**src/rtl/even_sweep_controller.sv**
```systemverilog
// even_sweep_controller: drives an external even up/down counter through
// load/count/turn-around sweeps. Optional pause input: define SWEEP_PAUSE_EN.
module even_sweep_controller #(
    parameter int TICK_DIV   = 4,
    parameter int MAX_SWEEPS = 3
) (
    input  logic       clk,
    input  logic       reset,
    input  logic       start,
    input  logic       stop,
`ifdef SWEEP_PAUSE_EN
    input  logic       pause,
`endif
    input  logic [3:0] start_val,
    input  logic [3:0] count_fb,
    output logic       load,
    output logic       count_en,
    output logic [1:0] c,
    output logic [3:0] data_in,
    output logic       busy,
    output logic       sweep_done,
    output logic [3:0] sweeps
);

    localparam logic [2:0] S_IDLE = 3'd0;
    localparam logic [2:0] S_LOAD = 3'd1;
    localparam logic [2:0] S_UP   = 3'd2;
    localparam logic [2:0] S_DOWN = 3'd3;
    localparam logic [2:0] S_DONE = 3'd4;

    localparam logic [7:0] TICK_LAST = 8'(TICK_DIV - 1);

    logic [2:0] state;
    logic [2:0] state_nx;
    logic [7:0] presc;
    logic [7:0] presc_nx;
    logic [3:0] sweeps_nx;
    logic [3:0] sweeps_sat;
    logic [4:0] sweeps_inc;
    logic       pause_i;
    logic       tick;
    logic       last_sweep;

`ifdef SWEEP_PAUSE_EN
    assign pause_i = pause;
`else
    assign pause_i = 1'b0;
`endif

    assign tick       = (presc == TICK_LAST);
    assign sweeps_inc = {1'b0, sweeps} + 5'd1;
    assign sweeps_sat = (sweeps == 4'd15) ? 4'd15 : sweeps_inc[3:0];
    assign last_sweep = (MAX_SWEEPS != 0) && (sweeps_inc == 5'(MAX_SWEEPS));

    // Next-state, prescaler and round-trip counter decisions
    always_comb begin
        state_nx  = state;
        presc_nx  = presc;
        sweeps_nx = sweeps;
        unique case (state)
            S_IDLE: begin
                if (start && !stop) begin
                    state_nx  = S_LOAD;
                    sweeps_nx = 4'd0;
                end
            end
            S_LOAD: begin
                state_nx = stop ? S_IDLE : S_UP;
                presc_nx = 8'd0;
            end
            S_UP: begin
                if (stop) begin
                    state_nx = S_IDLE;
                    presc_nx = 8'd0;
                end else if (!pause_i) begin
                    if (tick) begin
                        presc_nx = 8'd0;
                        if (count_fb == 4'd14)
                            state_nx = S_DOWN;
                    end else begin
                        presc_nx = presc + 8'd1;
                    end
                end
            end
            S_DOWN: begin
                if (stop) begin
                    state_nx = S_IDLE;
                    presc_nx = 8'd0;
                end else if (!pause_i) begin
                    if (tick) begin
                        presc_nx = 8'd0;
                        if (count_fb == 4'd0) begin
                            sweeps_nx = sweeps_sat;
                            state_nx  = last_sweep ? S_DONE : S_UP;
                        end
                    end else begin
                        presc_nx = presc + 8'd1;
                    end
                end
            end
            S_DONE: begin
                state_nx = S_IDLE;
                presc_nx = 8'd0;
            end
            default: begin
                state_nx = S_IDLE;
                presc_nx = 8'd0;
            end
        endcase
    end

    // Counter control decode; reset blocks any strobe on the reset edge
    always_comb begin
        load       = 1'b0;
        count_en   = 1'b0;
        c          = 2'b11;
        data_in    = 4'd0;
        busy       = 1'b1;
        sweep_done = 1'b0;
        unique case (state)
            S_IDLE: busy = 1'b0;
            S_LOAD: begin
                load    = !stop;
                data_in = {start_val[3:1], 1'b0};
            end
            S_UP: begin
                c        = 2'b00;
                count_en = tick && !stop && !pause_i
                           && (count_fb != 4'd14);
            end
            S_DOWN: begin
                c        = 2'b01;
                count_en = tick && !stop && !pause_i
                           && (count_fb != 4'd0);
            end
            S_DONE: sweep_done = 1'b1;
            default: busy = 1'b0;
        endcase
        if (reset) begin
            load     = 1'b0;
            count_en = 1'b0;
        end
    end

    // State registers with synchronous reset
    always_ff @(posedge clk) begin
        if (reset) begin
            state  <= S_IDLE;
            presc  <= 8'd0;
            sweeps <= 4'd0;
        end else begin
            state  <= state_nx;
            presc  <= presc_nx;
            sweeps <= sweeps_nx;
        end
    end

endmodule

```
**config.mk**
```make
export PLATFORM = ihp-sg13g2
export DESIGN_NAME = even_sweep_controller
export DESIGN_NICKNAME = d
export VERILOG_FILES = /design/src/rtl/even_sweep_controller.sv
export SDC_FILE = /design/constraint.sdc
export NUM_CORES = 1
export LEC_CHECK = 0
export BUFFER_PORTS_ARGS = -buffer_cell sg13g2_buf_2
export CAP_MARGIN = 40
export CORE_AREA = 18 18 81 84
export CTS_CLUSTER_SIZE = 8
export DETAILED_ROUTE_END_ITERATION = 8
export DIE_AREA = 0 0 99 102
export PLACE_DENSITY = 0.79
export SKIP_CTS_REPAIR_TIMING = 1
export SKIP_LAST_GASP = 1
export SYNTH_ARGS = -nofsm -noshare
export SYNTH_HDL_FRONTEND = slang
export SYNTH_SLANG_ARGS = --single-unit
```
**constraint.sdc**
```tcl
create_clock -name clk -period 2 [get_ports clk]
set_input_delay 0.1 -clock clk [delete_from_list [all_inputs] [get_ports clk]]
set_output_delay 0.1 -clock clk [all_outputs]
set_load 0.02 [all_outputs]
```
==> flow_summary.toml, run 1 <==
[cts]
numClockSinks = 15
path_clk_slew_ps = 50
htree_levels = 2
cts_buffer_depth = 2
cts_buffers = 5
cts_tree = "built"
clk_latency_ps = 180
cts-root-buf = "buf_2"

[synthesis]
ys_warn_count = 1
synthesis.area_um2 = 1830
ys_seq_elements = 15
synth_area_per_cell_um2 = 14.9
yosysSeqAreaShare = 0.401
synth_cell_type_count = 35
synthCells = 123

[final_layout]
antennaDiodeCount = 0
syn_to_final_growth_pct = 15.4
final_cell_mix = "28 x buf_2, 16 x nor2_1, 15 x dfrbpq_1, 15 x tiehi, 10 x nand2_1"
nets = 176
drive_gt1_frac = 0.227
fill_cells = 242
final_common_cell = "buf_2"

[placed_design]
port_buffers = 23
pre_cts_slack_ps = 756
place_congestion = 0.436
dpl.hpwl_um = 2640

[route]
drcViolationCount = 0
via_per_inst = 5.45
wl_metal3_um = 1340
num_vias = 888
route.metal4.wl_um = 47
drt_first_pass_iters = 4
wirelength_um = 3280
drt_iter0_markers = 44
ant_nets = 0
route.layer.metal2.wl_um = 1890
wl_per_cell_um = 20.1

[floorplanning]
taps = 0
die_x_um = 99
boundaryPins = 26
die_y_um = 102
start_util = 0.457
dieArea_um2 = 10100
fp.coreArea_um2 = 4010
num_rows = 17

[grt]
grt_max_degree = 9
grt_usage = 0.0501
antenna_found_initial = 0
grt_pass1_vias = 927
grt_pass1_wl_um = 5410
grt_overflow = 0

[setup_path]
path_cells = "buf_1, nor2b_2, inv_2, nor2_2, o21ai_1, nor4_1, buf_2"
criticalPathCategory = "reg -> out"
slowest_stage = "dfrbpq_1"
max_stage_delay_ps = 220
crit_path_end_kind = "output port"
cp-start-kind = "register"
worst_ep_required_time_ps = 1900
cp_max_fo = 6
cp.arrival_ps = 1220

[power_and_ir_drop]
p_leak_nw = 124
p_per_area_nw_per_um2 = 397
peakVddDrop_v = 0.00166

[job]
cap_violations = 0

[sta]
skew_ps = 8.15
max_slew_margin = 0.891
setup_ws_ps = 679
drv_slew = 0
rsz0062_at_grt = "false"
drv_fanout = 0
finalSetupTns_ps = 0
setup_viol = 0
hold_viol = 0
min_period_ps = 1320
fin_crit_sh = 0.660
max_freq_mhz = 757
worstMarginPinSlew_ps = 274

[run_status]
status = "finished, final reports clean"

[worst_hold_path]
worst_hold_path_type = "in -> reg"
cells by family after synthesis:
logic type | count (synthesis) | synth area share
buffers and inverters | 13 | 0.0781
other | 2 | 0.00791
xor gates and xnor gates | 7 | 0.0554
and+or+nand+nor | 66 | 0.340
muxes | 1 | 0.00989
AOI/OAI and AO/OA | 19 | 0.108
DFF | 15 | 0.401
state kept, by name, summed over array words and instances (netlist names):
signal	cells
state	3
sweeps	4
presc	8
routing by layer:
layer | share of wire | up-vias | global-route usage
Metal5 | 0 | - | 0
Metal1 | - | 494 | -
Metal4 | 0.014 | 0 | 0
Metal3 | 0.41 | 8 | 0.0740
Metal2 | 0.58 | 386 | 0.132
final timing paths:
path / from / endpoint / slack (ps) / depth (start not counted)
worst max-delay path: state[2]$_SDFFE_PP0P_ / count_en / 680 / 7
worst min register to register: presc[0]$_SDFFE_PP0N_ / presc[0]$_SDFFE_PP0N_ / 340 / 2
worst max register to register: state[2]$_SDFFE_PP0P_ / presc[7]$_SDFFE_PP0N_ / 740 / 6
worst min-delay path: start / sweeps[3]$_SDFFE_PP0P_ / 90 / 2
where the power goes:
part / total (mW) / switching [mW] / internal [mW]
Clock: 0.119 / 0.0683 / 0.0509
Combinational: 0.262 / 0.157 / 0.105
Sequential: 0.458 / 0.0243 / 0.434
stage by stage:
stage	hold WS [ps]	utilization	instances	total power, mW	instance area [µm²]
after detailed placement	285	0.515	157	0.726	2070
after global routing	68.2	0.528	163	0.898	2120
after global placement	281	0.515	157	0.722	2070
after floorplan	180	-	137	0.665	1940
after CTS	77.1	0.528	163	0.849	2120
final	87.0	0.528	163	0.840	2120
synthesized netlist by cell type, drive strengths merged:
cell type  instances  area (µm²)
o21ai              6        54.4
nand2             11        83.5
nor2              17         127
a221oi             3        43.5
a21o               2        25.4
nand3              7        63.5
a22oi              1        10.8
tiehi              1        7.26
inv                8        50.8
and3               1        12.7
or3                1        12.7
or2                1        9.07
a21oi              7        63.5
tielo              1        7.26
buf                5        92.5
xnor2              5        72.6
or4                1        14.5
nor4               7         109
mux2               1        18.1
xor2               2        29.0
nand4              3        32.7
nor3               3        27.2
nor2b              3        30.8
dfrbpq            15         735
nand2b             5        45.4
and2               6        56.2
area by class of cell:
type	instances	area, µm²	area share
Multi-Input combinational cell	93	942	0.445
Clock inverter	1	5.44	0.00257
Sequential cell	15	735	0.347
Tie cell	16	116	0.0548
Timing Repair Buffer	25	223	0.105
Clock buffer	5	45.4	0.0214
Inverter	8	50.8	0.0240
critical path: cells and delay by family, from the launching register on:
family	cells	cell delay (ps)
compound gates	1	90
flops	1	220
buf+inv	3	340
simple gates	3	380
Power figures use the tool's default switching activity.
==> run 2: changes to the inputs <==
==> constraint.sdc (replaced) <==
create_clock -name clk -period 1.35 [get_ports clk]
set_input_delay 0.0675 -clock clk [delete_from_list [all_inputs] [get_ports clk]]
set_output_delay 0.0675 -clock clk [all_outputs]
set_load 0.02 [all_outputs]
==> flow_summary.toml, run 2 (synthesis results as in run 1) <==
[setup_path]
cp.arrival_ps = 1150
criticalPathCategory = "reg -> out"
cp_max_fo = 6
worst_ep_required_time_ps = 1280
crit_path_end_kind = "output port"
cp-start-kind = "register"

[sta]
min_period_ps = 1220
drv_fanout = 0
worstMarginPinSlew_ps = 263
finalSetupTns_ps = 0
rsz0062_at_grt = "false"
hold_viol = 0
setup_viol = 0
drv_slew = 0
setup_ws_ps = 132
max_freq_mhz = 821
fin_crit_sh = 0.902
skew_ps = 7.75
max_slew_margin = 0.895

[cts]
cts_buffer_depth = 2
cts_buffers = 5
clk_latency_ps = 190
path_clk_slew_ps = 50
cts_tree = "built"
htree_levels = 2
numClockSinks = 15
cts-root-buf = "buf_2"

[grt]
grt_overflow = 0
grt_pass1_wl_um = 5260
antenna_found_initial = 0
grt_pass1_vias = 893
grt_usage = 0.0487
grt_max_degree = 9

[final_layout]
multi_input_area_um2 = 945
seq_area_um2 = 735
nets = 178
final_cell_mix = "28 x buf_2, 16 x nor2_1, 15 x dfrbpq_1, 15 x tiehi, 9 x nand2_1"
syn_to_final_growth_pct = 16.4
largestRegisters = "presc: 8 flops, sweeps: 4 flops, state: 3 flops"
final_common_cell = "buf_2"
largest_reg_flops = 8
drive_gt1_frac = 0.230
fill_cells = 255
antennaDiodeCount = 0
regMostFlops = "presc"

[placed_design]
port_buffers = 23
pre_cts_slack_ps = 199
place_congestion = 0.436
dpl.hpwl_um = 2630

[floorplanning]
boundaryPins = 26
die_x_um = 99
die_y_um = 102
start_util = 0.457
fp.coreArea_um2 = 4010
num_rows = 17
dieArea_um2 = 10100
taps = 0

[route]
ant_nets = 0
drt_first_pass_iters = 5
num_vias = 929
wl_per_cell_um = 19.6
drt_iter0_markers = 62
wirelength_um = 3240
via_per_inst = 5.63
drcViolationCount = 0

[worst_hold_path]
worst_hold_path_type = "in -> reg"

[power_and_ir_drop]
p_sw_mw = 0.375
p_leak_nw = 120
combPwrFrac = 0.320
p_per_area_nw_per_um2 = 589
p_seq_frac = 0.541
peakVddDrop_v = 0.00365
p_clk_frac = 0.139
swShare = 0.298
intPower_mw = 0.882

[run_status]
status = "finished, final reports clean"

[job]
cap_violations = 0
run 2: changes by cell type in the layout (fill, tap and decap cells not counted), sizes merged:
cell,delta
buf,+2
run 2: final timing paths:
check | to | cells past startpoint | start | slack, ps
setup / recovery | count_en | 6 | state[1]$_SDFFE_PP0P_ | 130
hold / removal | sweeps[3]$_SDFFE_PP0P_ | 2 | start | 60
setup reg to reg | sweeps[2]$_SDFFE_PP0P_ | 5 | state[1]$_SDFFE_PP0P_ | 170
hold reg to reg | presc[7]$_SDFFE_PP0N_ | 2 | presc[7]$_SDFFE_PP0N_ | 330
run 2: worst max-delay path: stages, from the launching register on:
cell and delay (ps):
dfrbpq_1 250, nor2b_2 200, inv_2 60, nor2_2 110, o21ai_1 90, nor4_1 120
buf_2 140
run 2: per-stage QoR:
stage | hold WS, ps | power [mW] | std cells | area, µm² | utilization
global route | 41.1 | 1.33 | 165 | 2140 | 0.533
finish | 55.9 | 1.26 | 165 | 2140 | 0.533
CTS | 46.0 | 1.26 | 165 | 2130 | 0.532
detailed placement | 251 | 1.09 | 159 | 2080 | 0.519
global placement | 250 | 1.08 | 159 | 2080 | 0.519
floorplan | 148 | 0.985 | 137 | 1940 | -
run 2: final cells by class:
cell class / count / area share
Clock buffer: 5 / 0.0212
Clock inverter: 1 / 0.00255
Sequential cell: 15 / 0.344
Inverter: 8 / 0.0238
Timing Repair Buffer: 27 / 0.111
Multi-Input combinational cell: 93 / 0.443
Tie cell: 16 / 0.0544
run 2: power by group through the flow:
stage                     Sequential, mW  Combinational (mW)  Clock [mW]
after global routing               0.683               0.449       0.201
after floorplan                    0.681               0.305           0
final                              0.680               0.402       0.175
after detailed placement           0.688               0.399           0
after CTS                          0.679               0.402       0.180
after global placement             0.687               0.391           0
run 2: metal layers:
layer	wire length (µm)	share of wire	vias up	global-route usage
Metal2	1830	0.57	403	0.134
Metal5	28	0.0087	-	0
Metal4	66	0.020	2	0
Metal1	-	-	501	-
Metal3	1310	0.40	23	0.0673
==> run 3: changes to the inputs <==
--- a/config.mk
+++ b/config.mk
@@ -7,12 +7,10 @@
 export LEC_CHECK = 0
 export BUFFER_PORTS_ARGS = -buffer_cell sg13g2_buf_2
 export CAP_MARGIN = 40
-export CORE_AREA = 18 18 81 84
+export CORE_UTILIZATION = 30
 export CTS_CLUSTER_SIZE = 8
 export DETAILED_ROUTE_END_ITERATION = 8
-export DIE_AREA = 0 0 99 102
-export PLACE_DENSITY = 0.79
-export SKIP_CTS_REPAIR_TIMING = 1
+export PLACE_DENSITY = 0.57
 export SKIP_LAST_GASP = 1
 export SYNTH_ARGS = -nofsm -noshare
 export SYNTH_HDL_FRONTEND = slang
==> flow_summary.toml, run 3 (synthesis results as in run 1) <==
[sta]
drv_slew = 0
finalSetupTns_ps = 0
min_period_ps = 1240
max_freq_mhz = 809
max_slew_margin = 0.888
skew_ps = 4.97
whs_ps = 52.3
hold_viol = 0
setup_viol = 0
fin_crit_sh = 0.915
drv_fanout = 0
worstMarginPinSlew_ps = 281
rsz0062_at_grt = "false"

[cts]
cts_resized = 0
path_clk_slew_ps = 40
cts_tree = "built"
cts-root-buf = "buf_4"
clk_latency_ps = 180
cts_buffers = 5
cts_buffer_depth = 2
numClockSinks = 15
htree_levels = 2

[placed_design]
port_buffers = 23
place_congestion = 0.448
dpl.hpwl_um = 2790

[floorplanning]
boundaryPins = 26
taps = 0
dieArea_um2 = 12800
num_rows = 20
fp.coreArea_um2 = 5880
die_y_um = 113
start_util = 0.312
die_x_um = 113

[power_and_ir_drop]
p_seq_frac = 0.505
p_leak_nw = 234
p_per_area_nw_per_um2 = 620
swShare = 0.292
p_sw_mw = 0.394
peakVddDrop_v = 0.00300
intPower_mw = 0.954
p_clk_frac = 0.184
combPwrFrac = 0.310

[setup_path]
worst_ep_required_time_ps = 1280
cp.arrival_ps = 1170
timing.rr.end = "sweeps[2]$_SDFFE_PP0P_"
cp-start-kind = "register"
max_stage_delay_ps = 240
reg2reg_slack_ps = 130
r2r-start = "state[1]$_SDFFE_PP0P_"
crit_path_end_kind = "output port"
path_cells = "nor2b_2, buf_2, nand2_1, nor4_1, buf_2"
slowest_stage = "dfrbpq_1"
critPathMostFrequentCell = "buf_2"
rr_worst_depth = 6
criticalPathCategory = "reg -> out"
cp_max_fo = 6

[route]
ant_nets = 0
drt_iter0_markers = 40
wirelength_um = 3500
num_vias = 936
drt_first_pass_iters = 4
wl_per_cell_um = 20.9
via_per_inst = 5.60
drcViolationCount = 0

[grt]
grt_max_degree = 9
grt_pass1_wl_um = 5750
antenna_found_initial = 0
grt_pass1_vias = 971
grt_overflow = 0
grt_usage = 0.0406

[final_layout]
drive_gt1_frac = 0.228
largest_reg_flops = 8
final_cell_mix = "24 x buf_2, 16 x nor2_1, 15 x dfrbpq_1, 15 x tiehi, 10 x nand2_1"
syn_to_final_growth_pct = 18.6
antennaDiodeCount = 0
final_common_cell = "buf_2"
regMostFlops = "presc"
largestRegisters = "presc: 8 flops, sweeps: 4 flops, state: 3 flops"
nets = 180
fill_cells = 409

[worst_hold_path]
hold_path_end = "sweeps[3]$_SDFFE_PP0P_"
worstHoldStart = "start"
worst_hold_path_type = "in -> reg"
whs_path_depth = 2

[run_status]
status = "finished, final reports clean"

[job]
cap_violations = 0
run 3: cell types whose count changed in the layout (fill, tap and decap cells not counted), sizes merged:
cell | previous run | this run
buf | 32 | 34
run 3: through the flow:
step           setup WS, ps  utilization  cell area (µm²)  instances  power, mW
5_1_grt                14.6        0.370             2180        167       1.44
3_3_place_gp            169        0.354             2080        159       1.09
2_1_floorplan           269            -             1940        137      0.985
3_5_place_dp            152        0.354             2080        159       1.10
4_1_cts                71.1        0.367             2160        165       1.35
6_report                114        0.370             2180        167       1.35
run 3: worst max-delay path by stage:
stage,from,endpoint,slack (ps),cells after the start
final,state[1]$_SDFFE_PP0P_,count_en,110,5
after floorplan,state[0]$_SDFFE_PP0P_,presc[7]$_SDFFE_PP0N_,270,6
after global placement,presc[3]$_SDFFE_PP0N_,sweeps[2]$_SDFFE_PP0P_,170,5
after CTS,state[1]$_SDFFE_PP0P_,count_en,70,6
after global routing,state[0]$_SDFFE_PP0P_,sweeps[2]$_SDFFE_PP0P_,10,5
after detailed placement,state[0]$_SDFFE_PP0P_,sweeps[2]$_SDFFE_PP0P_,150,5
run 3: worst max-delay path: cells and delay by family, from the launching register on:
kind	cells	cell delay, ps
flops	1	240
buf+inv	2	270
simple gates	3	480
run 3: power groups by stage:
stage	logic [mW]	registers (mW)	clock network, mW
2_1_floorplan	0.305	0.681	0
3_3_place_gp	0.403	0.688	0
3_5_place_dp	0.408	0.688	0
4_1_cts	0.411	0.681	0.262
5_1_grt	0.469	0.687	0.284
6_report	0.418	0.681	0.248
run 3: per-layer routing:
metal	track usage	up-vias	wire length (µm)
Metal5	0	-	0
Metal4	0	0	70
Metal3	0.0602	13	1510
Metal2	0.108	420	1920
Metal1	-	503	-
run 3: area by class of cell:
class	instances	area (µm²)	share of cell area
tie cells	16	116	0.0534
clock buffers	5	72.6	0.0334
flip-flops and latches	15	735	0.338
clock inverters	1	5.44	0.00250
inverters	8	50.8	0.0234
repair buffers	29	254	0.117
multi-input cells	93	942	0.433
run 3: what timing repair did:
item / in CTS / in global routing
setup buffers: 0 / 2
hold buffers: 0 / 0
endpoints found under the setup margin: 0 / 1
